## src/rtl/conv_row_scheduler_pkg.sv

```systemverilog
// Shared constants, state encoding and header validation for the
// 3x3 binary convolution row scheduler.
package conv_row_scheduler_pkg;

    localparam int          CRS_ADDR_W      = 12;
    localparam int          CRS_DATA_W      = 16;
    localparam int          CRS_KDIM        = 3;
    localparam logic [11:0] CRS_IN_BASE     = 12'h0;
    localparam logic [11:0] CRS_W_DIM_ADDR  = 12'h1;
    localparam logic [11:0] CRS_W_DATA_ADDR = 12'h2;

    // Row limit keeps the last row address (IN_BASE+1+nrows) inside 12 bits.
    localparam int          CRS_MIN_DIM     = 3;
    localparam int          CRS_MAX_ROWS    = 4094;
    localparam int          CRS_MAX_COLS    = 16;

    typedef logic [2:0] state_t;

    localparam state_t S_IDLE    = 3'd0;
    localparam state_t S_HDR0    = 3'd1;
    localparam state_t S_HDR1    = 3'd2;
    localparam state_t S_FILL    = 3'd3;
    localparam state_t S_PRESENT = 3'd4;
    localparam state_t S_DONE    = 3'd5;

    // Header is usable only for a square kernel of the supported size and
    // an image large enough to hold at least one 3x3 window.
    function automatic logic hdr_ok(input logic [15:0] nrows,
                                    input logic [15:0] ncols,
                                    input logic [15:0] kdim,
                                    input logic [15:0] kdim_req);
        return (kdim == kdim_req)
            && (nrows >= 16'(CRS_MIN_DIM)) && (nrows <= 16'(CRS_MAX_ROWS))
            && (ncols >= 16'(CRS_MIN_DIM)) && (ncols <= 16'(CRS_MAX_COLS));
    endfunction

endpackage

```

## src/rtl/conv_row_scheduler_row_window_buffer.sv

```systemverilog
// Three-row sliding window plus a one-row staging register. Rows enter at
// the bottom (r2) and move toward the top (r0). A row that returns from the
// SRAM while the window is stalled parks in the staging register; if the
// window advances in the same cycle the row returns, it bypasses straight
// into r2.
module row_window_buffer
    import conv_row_scheduler_pkg::*;
#(
    parameter int DATA_W = CRS_DATA_W
)(
    input  logic              clk,
    input  logic              reset_b,
    input  logic              i_clear,
    input  logic              i_fill,
    input  logic              i_accept,
    input  logic              i_rd_valid,
    input  logic [DATA_W-1:0] i_rd_data,
    output logic [DATA_W-1:0] o_r0,
    output logic [DATA_W-1:0] o_r1,
    output logic [DATA_W-1:0] o_r2
);

    logic [DATA_W-1:0] r_row0;
    logic [DATA_W-1:0] r_row1;
    logic [DATA_W-1:0] r_row2;
    logic [DATA_W-1:0] r_stage;
    logic              r_stage_valid;

    // Window shift, staging capture and bypass into the bottom row.
    // NOTE: every register here is assigned with <= so all of them update
    // from the same pre-edge values and the shift chain does not collapse.
    always_ff @(posedge clk or negedge reset_b) begin
        if (!reset_b) begin
            r_row0        <= '0;
            r_row1        <= '0;
            r_row2        <= '0;
            r_stage       <= '0;
            r_stage_valid <= 1'b0;
        end else if (i_clear) begin
            r_row0        <= '0;
            r_row1        <= '0;
            r_row2        <= '0;
            r_stage       <= '0;
            r_stage_valid <= 1'b0;
        end else if (i_fill) begin
            if (i_rd_valid) begin
                r_row0 <= r_row1;
                r_row1 <= r_row2;
                r_row2 <= i_rd_data;
            end
        end else if (i_accept) begin
            r_row0 <= r_row1;
            r_row1 <= r_row2;
            if (r_stage_valid) begin
                r_row2        <= r_stage;
                r_stage_valid <= i_rd_valid;
                if (i_rd_valid) begin
                    r_stage <= i_rd_data;
                end
            end else if (i_rd_valid) begin
                r_row2 <= i_rd_data;
            end
        end else if (i_rd_valid) begin
            r_stage       <= i_rd_data;
            r_stage_valid <= 1'b1;
        end
    end

    assign o_r0 = r_row0;
    assign o_r1 = r_row1;
    assign o_r2 = r_row2;

endmodule

```

## src/rtl/conv_row_scheduler.sv

```systemverilog
// Job sequencer for one binary 3x3 convolution: reads the image and weight
// headers, loads the kernel, then streams a sliding 3-row window to the
// datapath over valid/ready, tagging each window with its output row.
module conv_row_scheduler
    import conv_row_scheduler_pkg::*;
#(
    parameter int                ADDR_W      = CRS_ADDR_W,
    parameter int                DATA_W      = CRS_DATA_W,
    parameter int                KDIM        = CRS_KDIM,
    parameter logic [ADDR_W-1:0] IN_BASE     = CRS_IN_BASE,
    parameter logic [ADDR_W-1:0] W_DIM_ADDR  = CRS_W_DIM_ADDR,
    parameter logic [ADDR_W-1:0] W_DATA_ADDR = CRS_W_DATA_ADDR
)(
    input  logic              clk,
    input  logic              reset_b,
    input  logic              run,
    output logic              busy,
    output logic              done,
    output logic              err,
    output logic [ADDR_W-1:0] sram_rd_addr,
    input  logic [DATA_W-1:0] sram_rd_data,
    output logic [ADDR_W-1:0] wmem_rd_addr,
    input  logic [DATA_W-1:0] wmem_rd_data,
    output logic [8:0]        kernel,
    output logic              kern_load,
    output logic [DATA_W-1:0] win_r0,
    output logic [DATA_W-1:0] win_r1,
    output logic [DATA_W-1:0] win_r2,
    output logic [ADDR_W-1:0] win_out_addr,
    output logic              win_last,
    output logic              win_valid,
    input  logic              win_ready
);

    state_t            r_state;
    state_t            w_state_nxt;
    logic [15:0]       r_nrows;
    logic [15:0]       r_kdim;
    logic [15:0]       r_rd_row;      // index of the next image row to read
    logic [1:0]        r_fill_cnt;
    logic              r_rd_pending;  // a row read was issued last cycle
    logic              r_kern_load;
    logic              r_err;
    logic [8:0]        r_kernel;
    logic [ADDR_W-1:0] r_out_addr;

    logic              w_start;
    logic              w_hdr_ok;
    logic              w_rows_left;
    logic              w_accept;
    logic              w_last;
    logic              w_issue_row;
    logic [ADDR_W-1:0] w_row_addr;
    logic [ADDR_W-1:0] w_sram_addr;
    logic [ADDR_W-1:0] w_wmem_addr;

    assign w_start     = (r_state == S_IDLE) && run;
    assign w_hdr_ok    = hdr_ok(r_nrows, 16'(sram_rd_data), r_kdim, 16'(KDIM));
    assign w_rows_left = (r_rd_row < r_nrows);
    assign w_accept    = (r_state == S_PRESENT) && win_ready;
    assign w_last      = (r_state == S_PRESENT) && (16'(r_out_addr) == (r_nrows - 16'd3));
    assign w_row_addr  = ADDR_W'(16'(IN_BASE) + 16'd2 + r_rd_row);

    // A row read goes out for the first row once the header passes, for each
    // fill cycle while rows remain, and for each accepted non-final window.
    assign w_issue_row = ((r_state == S_HDR1) && w_hdr_ok)
                      || ((r_state == S_FILL) && w_rows_left)
                      || (w_accept && !w_last && w_rows_left);

    // Next-state decode; run is only looked at in IDLE.
    // NOTE: the default assignment up front keeps this block free of latches.
    always_comb begin
        w_state_nxt = r_state;
        case (r_state)
            S_IDLE:    if (run) w_state_nxt = S_HDR0;
            S_HDR0:    w_state_nxt = S_HDR1;
            S_HDR1:    w_state_nxt = w_hdr_ok ? S_FILL : S_DONE;
            S_FILL:    if (r_fill_cnt == 2'd2) w_state_nxt = S_PRESENT;
            S_PRESENT: if (w_accept && w_last) w_state_nxt = S_DONE;
            S_DONE:    w_state_nxt = S_IDLE;
            default:   w_state_nxt = S_IDLE;
        endcase
    end

    // Read-port addressing: header words first, then image rows on demand.
    always_comb begin
        w_sram_addr = '0;
        w_wmem_addr = '0;
        case (r_state)
            S_IDLE: begin
                if (run) begin
                    w_sram_addr = IN_BASE;
                    w_wmem_addr = W_DIM_ADDR;
                end
            end
            S_HDR0: begin
                w_sram_addr = IN_BASE + ADDR_W'(1);
                w_wmem_addr = W_DATA_ADDR;
            end
            default: begin
                if (w_issue_row) w_sram_addr = w_row_addr;
            end
        endcase
    end

    // State, header capture, row/window counters and kernel register.
    always_ff @(posedge clk or negedge reset_b) begin
        if (!reset_b) begin
            r_state      <= S_IDLE;
            r_nrows      <= '0;
            r_kdim       <= '0;
            r_rd_row     <= '0;
            r_fill_cnt   <= '0;
            r_rd_pending <= 1'b0;
            r_kern_load  <= 1'b0;
            r_err        <= 1'b0;
            r_kernel     <= '0;
            r_out_addr   <= '0;
        end else begin
            r_state      <= w_state_nxt;
            r_rd_pending <= w_issue_row;
            r_kern_load  <= (r_state == S_HDR1) && w_hdr_ok;

            if (w_start) begin
                r_rd_row   <= '0;
                r_fill_cnt <= '0;
                r_out_addr <= '0;
                r_err      <= 1'b0;
            end

            if (r_state == S_HDR0) begin
                r_nrows <= 16'(sram_rd_data);
                r_kdim  <= 16'(wmem_rd_data);
            end

            if (r_state == S_HDR1) begin
                r_err <= !w_hdr_ok;
                if (w_hdr_ok) r_kernel <= wmem_rd_data[8:0];
            end

            if (w_issue_row)            r_rd_row   <= r_rd_row + 16'd1;
            if (r_state == S_FILL)      r_fill_cnt <= r_fill_cnt + 2'd1;
            if (w_accept && !w_last)    r_out_addr <= r_out_addr + ADDR_W'(1);
        end
    end

    row_window_buffer #(
        .DATA_W (DATA_W)
    ) u_row_window_buffer (
        .clk        (clk),
        .reset_b    (reset_b),
        .i_clear    (w_start),
        .i_fill     (r_state == S_FILL),
        .i_accept   (w_accept),
        .i_rd_valid (r_rd_pending),
        .i_rd_data  (sram_rd_data),
        .o_r0       (win_r0),
        .o_r1       (win_r1),
        .o_r2       (win_r2)
    );

    assign busy         = (r_state != S_IDLE) && (r_state != S_DONE);
    assign done         = (r_state == S_DONE);
    assign err          = (r_state == S_DONE) && r_err;
    assign sram_rd_addr = w_sram_addr;
    assign wmem_rd_addr = w_wmem_addr;
    assign kernel       = r_kernel;
    assign kern_load    = r_kern_load;
    assign win_out_addr = r_out_addr;
    assign win_last     = w_last;
    assign win_valid    = (r_state == S_PRESENT);

endmodule
```

## config.mk

```make
export PLATFORM = ihp-sg13g2
export DESIGN_NAME = conv_row_scheduler
export DESIGN_NICKNAME = d
export VERILOG_FILES = /design/src/rtl/conv_row_scheduler_pkg.sv /design/src/rtl/conv_row_scheduler_row_window_buffer.sv /design/src/rtl/conv_row_scheduler.sv
export SDC_FILE = /design/constraint.sdc
export NUM_CORES = 1
export LEC_CHECK = 0
export BUFFER_PORTS_ARGS = -buffer_cell sg13g2_buf_2
export CORE_MARGIN = 20
export CORE_UTILIZATION = 50
export CTS_CLUSTER_DIAMETER = 80
export DETAILED_ROUTE_END_ITERATION = 6
export PLACE_DENSITY = 0.84
export SLEW_MARGIN = 0
export SYNTH_ARGS = -nofsm -noshare
export SYNTH_HDL_FRONTEND = slang
export SYNTH_HIERARCHICAL = 1
export SYNTH_SLANG_ARGS = --single-unit
export TNS_END_PERCENT = 20
```

## constraint.sdc

```tcl
create_clock -name clk -period 2.7 [get_ports clk]
set_clock_uncertainty 0.1 [all_clocks]
set_input_delay 0.135 -clock clk [delete_from_list [all_inputs] [get_ports clk]]
set_output_delay 0.135 -clock clk [all_outputs]
set_load 0.1 [all_outputs]
```

* After elaboration in Yosys (flattened, before gate mapping) *
Cells that the tools add are included.

operators by class
  magnitude comparators = 5
  eq/ne operators = 15
  reduce and logical (&&, ||, !) cells = 31
  multiplexer cells = 40
  add/sub/neg operators = 5

operators with widths
  operator               number
  $mux 16                20
  $mux 12                3
  $ge 16x2->1 const B    2
  $pmux 12 s2            1
  $add 16x1->16 const B  1
  $eq 12x16->1           1
  $eq 16x2->1 const B    1
  $le 16x12->1 const B   1
  $le 16x5->1 const B    1
  $lt 16x16->1           1
  $sub 16x2->16 const B  1
  $pmux 3 s5             1
  $logic_and 1x1->1      14
  $add 12x1->12 const B  1
  $add 2x12->12 const A  1
  $mux 3                 4
  $reduce_bool 3->1      3
  $mux 1                 8
  $reduce_and 2->1       4
  $reduce_bool 2->1      4
  $eq 3x2->1 const B     2
  $eq 3x3->1 const B     2
  $mux 2                 2
  $ne 2x1->1 const B     2
  other kinds (12)       15

storage, ports and cells
  output and inout port bits = 99
  register bits = 142

* Depth between registers and ports, before layout *
Gate-level depths: netlist of run 1.

  depth after elaboration = 10
  depth in mapped cells = 13

* Cells and area by module *
The synthesis of run 1 kept the hierarchy.

by module, submodules not included
  module              area each (um2)  cells each  times used  seq. area each (um2)
  conv_row_scheduler  8953.5           551         1           3772.1
  row_window_buffer   5858.7           312         1           3184.3

* Worst setup path after synthesis of run 1 *
OpenSTA, ideal clock, no wires.

  path kind = reg-to-output
  from = register r_state[1]
  to = output port sram_rd_addr[10]
  path buffers = 4
  cell stages (with the launch flop) = 14
  path slack = -0.103 ns
  arrival time = 2.568 ns
  cell sequence = dfrbpq_1 -> buf_2 -> inv_2 -> nand2_1 -> nor2_1 -> and2_1 -> buf_2 -> o21ai_1 -> nor2b_2 -> nand4_1 -> and2_1 -> buf_8 -> buf_8 -> nor2_1

between the ends
  elaborated cells on any way between the ends = 16
  classes of those cells = eq/ne: 4; mux: 2; reduce/logical: 10

RTL lines
  item                            line                       RTL
  start, declared                 conv_row_scheduler.sv:35   state_t r_state;
  start signal, assigned          conv_row_scheduler.sv:120  r_state <= w_state_nxt;
  $eq 3x3->1                      --
  via win_valid                   conv_row_scheduler.sv:31   output logic win_valid,
  $logic_and 1x1->1               conv_row_scheduler.sv:60   assign w_accept = (r_state == S_PRESENT) && win_ready;
  via w_accept                    conv_row_scheduler.sv:50   logic w_accept;
  $logic_and 1x1->1 (2 in a row)  conv_row_scheduler.sv:68   || (w_accept && !w_last && w_rows_left);
  $logic_or 1x1->1                conv_row_scheduler.sv:68
  $mux 12                         conv_row_scheduler.sv:101  if (w_issue_row) w_sram_addr = w_row_addr;
  $pmux 12 s2                     conv_row_scheduler.sv:89   case (r_state)
  end, declared                   conv_row_scheduler.sv:20   output logic [ADDR_W-1:0] sram_rd_addr,

The timed path passes the listed nets, and every way through them passes these cells.

* Final worst setup path of run 1 *
  from = register r_nrows[0]
  to = output port sram_rd_addr[0]

between the ends
  word-level cells in the longest chain between the ends = 10
  elaborated cells on any way between the ends = 19
  classes of those cells = add/sub: 1; order compare: 3; eq/ne: 1; mux: 2; reduce/logical: 12

RTL lines
  item                                                   line                       RTL
  start, declared                                        conv_row_scheduler.sv:37   logic [15:0] r_nrows;
  start signal, assigned                                 conv_row_scheduler.sv:132  r_nrows <= 16'(sram_rd_data);
  branches (longest 7 deep; another with $sub 16x2->16)  --
  $logic_or 1x1->1 (*)                                   conv_row_scheduler.sv:68
  via w_issue_row                                        conv_row_scheduler.sv:52   logic w_issue_row;
  $mux 12 (*)                                            conv_row_scheduler.sv:101
  $pmux 12 s2 (*)                                        conv_row_scheduler.sv:89

Mark *: on every way through the listed nets, which the timed path passes.

==> results of run 1 <==
layout make-up:
cell class | instances | area, µm² | share of cell area [%]
Clock inverter | 14 | 76.2 | 0.431
Timing Repair Buffer | 247 | 2370 | 13.4
Tie cell | 10 | 72.6 | 0.410
Clock buffer | 49 | 1500 | 8.50
Multi-Input combinational cell | 561 | 6310 | 35.7
Inverter | 71 | 394 | 2.23
Sequential cell | 142 | 6960 | 39.3
worst max-delay path: stages (launching register included):
cell and delay [ns]:
dfrbpq_1 0.25, a21oi_2 0.16, nand4_1 0.22, nor3_1 0.15, or3_1 0.13, nand4_1 0.14
nor2b_2 0.13, a21oi_2 0.14, and2_2 0.19, buf_1 0.11, inv_4 0.04, a21o_1 0.11
buf_4 0.14
timing repair:
action                                  in CTS  in global routing
resized for setup                            1                 12
hold endpoints to repair                    58                  0
pin swaps                                    1                  4
setup buffers                                1                  7
hold buffers                                33                  0
endpoints found under the setup margin       7                  9
state kept, by name, summed over array words and instances (netlist names):
signal                             count
u_row_window_buffer/r_stage           16
u_row_window_buffer/r_stage_valid      1
u_row_window_buffer/o_r2              16
r_rd_pending                           1
r_fill_cnt                             2
win_out_addr                          12
r_kdim                                16
u_row_window_buffer/o_r1              16
kern_load                              1
r_state                                3
u_row_window_buffer/o_r0              16
r_rd_row                              16
r_nrows                               16
kernel                                 9
r_err                                  1
path summary, 6_finish.rpt:
path,endpoint
worst max register to register,win_out_addr[9]
worst min register to register,r_fill_cnt[1]
min in group asynchronous,r_rd_pending
worst min-delay path,r_state[0]
max in group asynchronous,r_rd_row[0]
worst max-delay path,sram_rd_addr[0]
routing by layer:
layer,vias up,global-route usage [%],share of wire (%)
Metal1,3508,-,-
Metal5,-,0,0
Metal4,0,0.266,4.4
Metal2,3232,24.2,53
Metal3,255,14.3,43
metrics by stage:
step | hold slack, ns | area (µm²) | cells | util (%) | total power, µW
after floorplan | 0.131 | 14900 | 872 | - | 7100
after global routing | 0.0544 | 17700 | 1094 | 61.9 | 10800
after detailed placement | 0.188 | 15400 | 990 | 54.1 | 7650
after CTS | 0.0202 | 17600 | 1087 | 61.5 | 10200
after global placement | 0.188 | 15400 | 990 | 54.1 | 7570
final | 0.0355 | 17700 | 1094 | 61.9 | 10300
power groups by stage:
stage               Clock, µW  Combinational, µW  Sequential [µW]
floorplan                   0               2270             4830
global placement            0               3380             4200
detailed placement          0               3430             4220
CTS                      2540               3500             4200
global route             2670               3820             4270
finish                   2540               3580             4210
kinds of logic after synthesis:
group | after synthesis | share of synthesized area [%]
AO/OA/AOI/OAI | 168 | 12.5
XOR/XNOR | 25 | 2.45
buffers and inverters | 159 | 10.5
flip-flops | 142 | 47.0
multiplexers | 77 | 9.43
other | 1 | 0.0490
AND/OR/NAND/NOR | 291 | 18.2
layout by cell type (no fill, tap or decap), types with 7 or more instances in the layout:
master	Yosys	final
a21o_1	69	69
a21oi_1	19	19
a22oi_1	14	14
and2_1	31	30
buf_1	34	88
buf_16	1	16
buf_2	21	117
buf_4	9	9
buf_8	23	33
dfrbpq_1	142	141
dlygate4sd3_1	0	33
inv_1	69	83
mux2_1	77	77
nand2_1	40	40
nand2b_1	28	28
nand3_1	19	19
nand4_1	28	28
nor2_1	38	37
nor2b_1	12	12
nor3_1	49	48
nor4_1	12	12
o21ai_1	57	57
or2_1	9	9
tielo	1	10
xnor2_1	18	18
xor2_1	7	7
==> run metrics, run 1 <==
Switch Pwr=3510 µW; type of the tightest min-delay check=in2reg; drt first pass iters=5; global-route wire length before repair=49,300 µm; grt ovf=0; MaxCap Viol Count=0; Final Hold Viols=0; syn avg cell area=17.2 µm²; Slew Viols, Final=0; CP Class=reg2out; Worst VDD drop=8.03 mV; pre-CTS WS=0.357 ns; Vias=6,995; Worst-Margin Slew=0.329 ns; Routed WL=31,700 µm; Max Buffers Root-to-Sink=3; nets=1,118; n_diodes=0; Final Setup Violations=0; Slew HR=86.9%; synthesis-to-layout area growth=19.4%; crit start category=flip-flop; area share of the largest cell type after synthesis=47.0%; Final Cycle Share=93.7%; layout cell share with drive strength beyond 1=17.6%; clock group share of total power=24.6%; Clk Latency, worst-skew pair=0.37 ns; Worst Hold Depth=4; Final Critical Period=2.53 ns; sequential power share=40.7%; PD cells=584 mW/mm²; Num CTS Buffers=49; RSZ-0062 raised after global routing=no; Die X=212 µm; initial antenna violation count=0; worst path required time=2.47 ns; commonest register cell after synthesis=dfrbpq_1; Metal2 WL=16,700 µm; TNS Setup=0 ns; Routability Congestion=0.543; Mapped Area=0.0148 mm²; count leader, synth=dfrbpq_1; DRT antenna net count=0; final worst setup slack=0.171 ns; Die ar.=0.0450 mm²; synthesized flop and latch total=142; Worst Hold Launch=win_ready; combinational share of power=34.6%; Synthesis Warnings=4; Rows=44; Iteration-0 DRC Markers=431; critical path fanouts, max=8; Boundary Pins=135; gr usage total=9.40%; dominant cells by area after synthesis=dfrbpq_1, mux2_1, a21o_1; largest net degree at the start of global routing=17; run status=finished with violations; element type at the critical path end=primary output; TritonCTS Sinks=142; Die H=212 µm; Initial Util=51.8%; Worst R2R Setup Slack=0.50 ns; Commonest cells post-synth=dfrbpq_1, mux2_1, a21o_1, inv_1, o21ai_1; htree depth=5; TritonCTS clock tree=done; leading area contributor after synthesis=dfrbpq_1; violations in the final reports=max-fanout violations; R2R depth=9; Post-Synthesis Cells=863; vias per cell=6.39; Leak=0.824 µW; HPWL after DPL=23,100 µm; post-synthesis sequential area ratio=47.0%; I/O Buffers=124; Cell variety after synth=40; Clock Tree Root=buf_8; Pint=6820 µW; max-fanout violation count=1; Routed Metal4 length=1380 µm; n_taps=0; vias in the first global route=7,038; Metal3 WL=13,600 µm; DRC viols=0; Switching Fraction=34.0%; Core ar.=0.0286 mm²; post-DR wirelength/cell=29.0 µm; fillers=1,366; Max Clock Freq=0.395 GHz; CTS clk-pin slew, worst paths=0.03 ns; Reg-to-Reg Start=r_nrows[1]; Worst Setup SP=r_nrows[0]; WP data arrival=2.29 ns
(Power assumes the default switching activity.)
==> run 2: changes to the inputs <==
CORE_ASPECT_RATIO = 0.75   (was unset)
==> run metrics, run 2 (same netlist as run 1, synthesis figures left out) <==
htree depth=5 (unchanged); slowest cell on the critical path=and4_1; DRC viols=0 (unchanged); Final Setup Violations=0 (unchanged); Die ar.=0.0451 mm² (+0.32%); Worst-Margin Slew=0.520 ns (+0.190 ns); Worst Hold Depth=5 (+1); Core ar.=0.0285 mm² (-0.37%); Max Clock Freq=0.387 GHz (-2.0%); Critical Path Stages=11 (-1); largest net degree at the start of global routing=17 (unchanged); Iteration-0 DRC Markers=365 (-15%); Routed Metal4 length=967 µm (-30%); fillers=1,416 (+3.7%); n_taps=0 (unchanged); R2R depth=10 (+1); critical path fanouts, max=8 (unchanged); Critical Path End=sram_rd_addr[5]; Final Hold Viols=0 (unchanged); Multi-input gate area=0.00631 mm² (unchanged); layout cell share with drive strength beyond 1=18.0% (+0.35 points); Rows=38 (-14%); Die H=189 µm (-11%); RSZ-0062 raised after global routing=no; MaxCap Viol Count=0 (unchanged); DRT antenna net count=0 (unchanged); TritonCTS clock tree=done; PD cells=580 mW/mm² (-0.71%); Initial Util=52.0% (+0.19 points); violations in the final reports=max-fanout violations; type of the tightest min-delay check=in2reg; Worst Setup SP=r_nrows[15]; nets=1,119 (+0.089%); Slew Viols, Final=0 (unchanged); commonest non-fill, non-tap cell in the layout=dfrbpq_1; Metal2 WL=15,400 µm (-7.6%); n_diodes=0 (unchanged); register area=0.00696 mm² (about the same); Routability Congestion=0.540 (-0.59%); post-DR wirelength/cell=27.9 µm (-3.6%); WP data arrival=2.35 ns (+0.06 ns); Metal3 WL=14,200 µm (+4.0%); grt ovf=0 (unchanged); cells along the critical path=nor3_1, and4_1, nand4_1, a221oi_1, nand4_1, nor2b_2, a21oi_2, and2_2, buf_2, nor2_1, buf_2; Worst R2R Setup Slack=0.35 ns (-0.15 ns); Routed WL=30,600 µm (-3.6%); Die X=239 µm (+13%); Clk Latency, worst-skew pair=0.36 ns (about the same); crit start category=flip-flop; Leak=0.803 µW (-2.5%); vias per cell=6.22 (-2.8%); slowest stage delay, CP=0.26 ns (about the same); Crit path max-delay family=simple AND/OR/NAND/NOR gates; I/O Buffers=124 (unchanged); Final Critical Period=2.58 ns (+0.0528 ns); gr usage total=8.81% (-0.59 points); element type at the critical path end=primary output; Final Cycle Share=95.6% (+2.0 points); synthesis-to-layout area growth=19.4% (about the same); Layout Utilization=62.1% (+0.24 points); Worst VDD drop=6.36 mV (-21%); initial antenna violation count=0 (unchanged); HPWL after DPL=22,700 µm (-1.5%); CP Class=reg2out; run status=finished with violations; global-route wire length before repair=47,300 µm (-4.2%); CP Buf/Inv Count=2 (-1); Clock Tree Root=buf_8; Vias=6,806 (-2.7%); TritonCTS Sinks=142 (unchanged); Boundary Pins=135 (unchanged); reg-to-reg endpoint=win_out_addr[6]; Num CTS Buffers=49 (unchanged); worst path required time=2.47 ns (about the same); Max Buffers Root-to-Sink=3 (unchanged); commonest cells after routing, fill and taps aside=dfrbpq_1, buf_2, buf_1; Reg-to-Reg Start=r_nrows[15]; Slew HR=79.3% (-7.6 points); vias in the first global route=6,907 (-1.9%); drt first pass iters=5 (unchanged); max-fanout violation count=1 (unchanged); CTS clk-pin slew, worst paths=0.03 ns (about the same); TNS Setup=0 ns (unchanged)
run 2: worst min-delay path by stage:
stage / startpoint / endpoint
after floorplan: reset_b / kern_load
final: win_ready / u_row_window_buffer/r_stage_valid
after CTS: win_ready / u_row_window_buffer/r_stage_valid
after detailed placement: r_fill_cnt[1] / r_fill_cnt[1]
after global placement: r_fill_cnt[1] / r_fill_cnt[1]
after global routing: win_ready / u_row_window_buffer/r_stage_valid
run 2: worst register-to-register path, delay by kind of cell (launching register included):
kind | cells | stage delay (ns)
flip-flops | 1 | 0.20
AO/OA/AOI/OAI | 4 | 0.68
buffers and inverters | 2 | 0.34
AND/OR/NAND/NOR | 4 | 0.88
run 2: cell type report:
type	instances	share of cell area [%]
Clock buffer	49	8.50
Clock inverter	14	0.431
Inverter	71	2.23
Multi-Input combinational cell	561	35.7
Sequential cell	142	39.3
Tie cell	10	0.410
Timing Repair Buffer	248	13.4
run 2: metrics by stage:
stage	hold WS (ns)	setup slack (ns)	instances	total power, µW	area [µm²]
2_1_floorplan	0.131	0.216	872	7100	14900
3_3_place_gp	0.187	0.231	990	7570	15500
3_5_place_dp	0.189	0.178	990	7660	15500
4_1_cts	0.117	0.00916	1089	10200	17600
5_1_grt	0.166	0.00332	1095	10700	17700
6_report	0.132	0.118	1095	10300	17700
run 2: where the power goes:
group          switching (µW)  internal (µW)
logic                    2290           1250
registers                 398           3790
clock network             762           1770
run 2: metal layers:
metal   vias up  global-route usage (%)  part of all wire [%]
Metal5        -                       0                     0
Metal4        0                  0.0870                   3.2
Metal3      182                    14.7                    46
Metal2     3121                    21.1                    50
Metal1     3503                       -                     -
run 2: what timing repair did:
action                                  4_1_cts  5_1_grt
setup buffers                                 2        6
resized for setup                             1        9
hold buffers                                 34        0
endpoints found under the setup margin       12        9
hold endpoints to repair                     62        0
pin swaps                                     1        2
==> run 3: changes to the inputs <==
ABC_AREA = 1   (was unset)
==> run metrics, run 3 <==
Cell variety after synth=34 (-15%); Reg-to-Reg Start=r_nrows[1]; commonest non-fill, non-tap cell in the layout=nand2_1; synthesis-to-layout area growth=26.5%; CTS clk-pin slew, worst paths=0.03 ns (about the same); I/O Buffers=124 (unchanged); area share of the largest cell type after synthesis=48.7% (+1.7 points); Clock Tree Root=buf_8; MaxCap Viol Count=0 (unchanged); TritonCTS Sinks=142 (unchanged); Final Cycle Share=95.4% (-0.27 points); Rows=38 (unchanged); Num CTS Buffers=49 (unchanged); global-route wire length before repair=50,100 µm (+6.0%); Slew Viols, Final=0 (unchanged); Vias=7,512 (+10%); Worst Hold Launch=win_ready; leading area contributor after synthesis=dfrbpq_1; Core ar.=0.0280 mm² (-1.7%); Slew HR=86.7% (+7.4 points); placed cells=1,183 (+19%); Worst-Margin Slew=0.334 ns (-0.186 ns); Mapped Area=0.0143 mm² (-3.5%); post-synthesis sequential area ratio=48.7% (+1.7 points); count leader, synth=nand2_1; Finished Layout Cells=1,294 (+18%); fillers=1,381 (-2.5%); commonest cells after routing, fill and taps aside=nand2_1, dfrbpq_1, buf_2; slowest cell on the critical path=dfrbpq_2; Commonest cells post-synth=nand2_1, dfrbpq_1, nand3_1; crit start category=flip-flop; Post-Synthesis Cells=1,022 (+18%); initial antenna violation count=0 (unchanged); DRC viols=0 (unchanged); HPWL after DPL=24,400 µm (+7.4%); Final Critical Period=2.57 ns (-0.00720 ns); Max Buffers Root-to-Sink=3 (unchanged); Final Setup Violations=0 (unchanged); gr usage total=9.72% (+0.91 points); layout cell share with drive strength beyond 1=18.7% (+0.71 points); vias in the first global route=7,561 (+9.5%); syn avg cell area=14.0 µm² (-19%); Synthesis Warnings=4 (unchanged); drt first pass iters=4 (-1); Worst Setup SP=r_nrows[1]; Die ar.=0.0439 mm² (-2.8%); Boundary Pins=135 (unchanged); run status=finished with violations; Die X=235 µm (-1.5%); nets=1,318 (+18%); grt ovf=0 (unchanged); Final Hold Viols=0 (unchanged); synthesized flop and latch total=142 (unchanged); element type at the critical path end=primary output; Clk Latency, worst-skew pair=0.37 ns (about the same); Die H=186 µm (-1.4%); PD cells=578 mW/mm² (-0.30%); critical path fanouts, max=7 (-1); TNS Setup=0 ns (unchanged); Iteration-0 DRC Markers=527 (+44%); type of the tightest min-delay check=in2reg; Initial Util=51.1% (-0.95 points); n_taps=0 (unchanged); CP Class=reg2out; Max Clock Freq=0.388 GHz (+0.28%); Worst VDD drop=16.3 mV (+160%); TritonCTS clock tree=done; vias per cell=5.81 (-6.6%); violations in the final reports=max-fanout violations; commonest register cell after synthesis=dfrbpq_1; total power=10,500 µW (+1.9%); max-fanout violation count=1 (unchanged); dominant cells by area after synthesis=dfrbpq_1, nand2_1, nand3_1; post-DR wirelength/cell=25.1 µm (-10%); n_diodes=0 (unchanged); WP data arrival=2.34 ns (about the same); Routed WL=32,500 µm (+6.3%); Leak=0.754 µW (-6.2%); cells along the critical path=nand2_2, nand4_1, nor3_2, nand3_1, nor2_2, nand3_1, buf_1, nor2_1, or2_1, nand2b_1, nand2_2, inv_4, buf_8, o21ai_1, buf_16; slowest stage delay, CP=0.21 ns (-0.05 ns); DRT antenna net count=0 (unchanged); htree depth=5 (unchanged); largest net degree at the start of global routing=17 (unchanged); Routability Congestion=0.541 (+0.31%); worst path required time=2.47 ns (about the same)
[run 3: layout make-up]
cell class,instances,area (µm²),share of cell area [%]
tie cells,10,72.6,0.401
clock inverters,14,76.2,0.421
inverters,101,581,3.21
repair buffers,255,2630,14.6
multi-input cells,723,6260,34.6
clock buffers,49,1500,8.32
flip-flops and latches,142,6960,38.5
[run 3: path summary, 6_finish.rpt]
check                                               end  cells after the start  slack, ns
hold reg to reg             u_row_window_buffer/o_r0[5]                      2       0.18
hold / removal                               r_state[0]                      5       0.07
min in group asynchronous  u_row_window_buffer/o_r1[10]                      2       0.09
setup / recovery                        sram_rd_addr[0]                     15       0.13
setup reg to reg                            r_rd_row[6]                     16       0.22
max in group asynchronous                   r_rd_row[6]                      4       1.80
[run 3: through the flow]
step                hold WS [ns]  worst slack, ns  cell area [µm²]  util [%]
finish                    0.0700            0.125            18100      64.6
global route              0.0622          -0.0372            18100      64.6
CTS                       0.0489          0.00198            17900      64.1
detailed placement         0.180            0.139            15800      56.3
global placement           0.175            0.227            15800      56.3
floorplan                  0.126           0.0140            14400         -
[run 3: repair_timing]
item | 4_1_cts | 5_1_grt
endpoints found under the setup margin | 10 | 21
setup buffers | 4 | 11
hold buffers | 33 | 0
hold endpoints to repair | 69 | 0
gates resized for setup | 5 | 14
pin swaps | 2 | 7
[run 3: kinds of logic (layout without fill, tap and decap cells)]
kind of cell	after synthesis	count (layout)	synth area share [%]
xor gates and xnor gates	16	16	1.62
muxes	7	7	0.888
AOI/OAI and AO/OA	87	87	5.65
DFF	142	142	48.7
other	1	10	0.0508
and+or+nand+nor	613	613	35.2
buffers and inverters	156	419	7.93
[run 3: critical path: cells and delay by family, from the launching register on]
family | cells | cell delay [ns]
simple gates | 10 | 1.25
compound gates | 1 | 0.11
buf+inv | 4 | 0.39
flops | 1 | 0.21
[run 3: power by group]
group | total [µW] | internal, µW | switching [µW]
sequential | 4230 | 3840 | 390
clock | 2530 | 1770 | 764
combinational | 3690 | 1010 | 2680
[run 3: per-layer routing]
metal / wire, µm / track usage [%]
Metal5: 78 / 0.0159
Metal4: 1010 / 0.0921
Metal3: 14800 / 16.2
Metal2: 16600 / 23.4
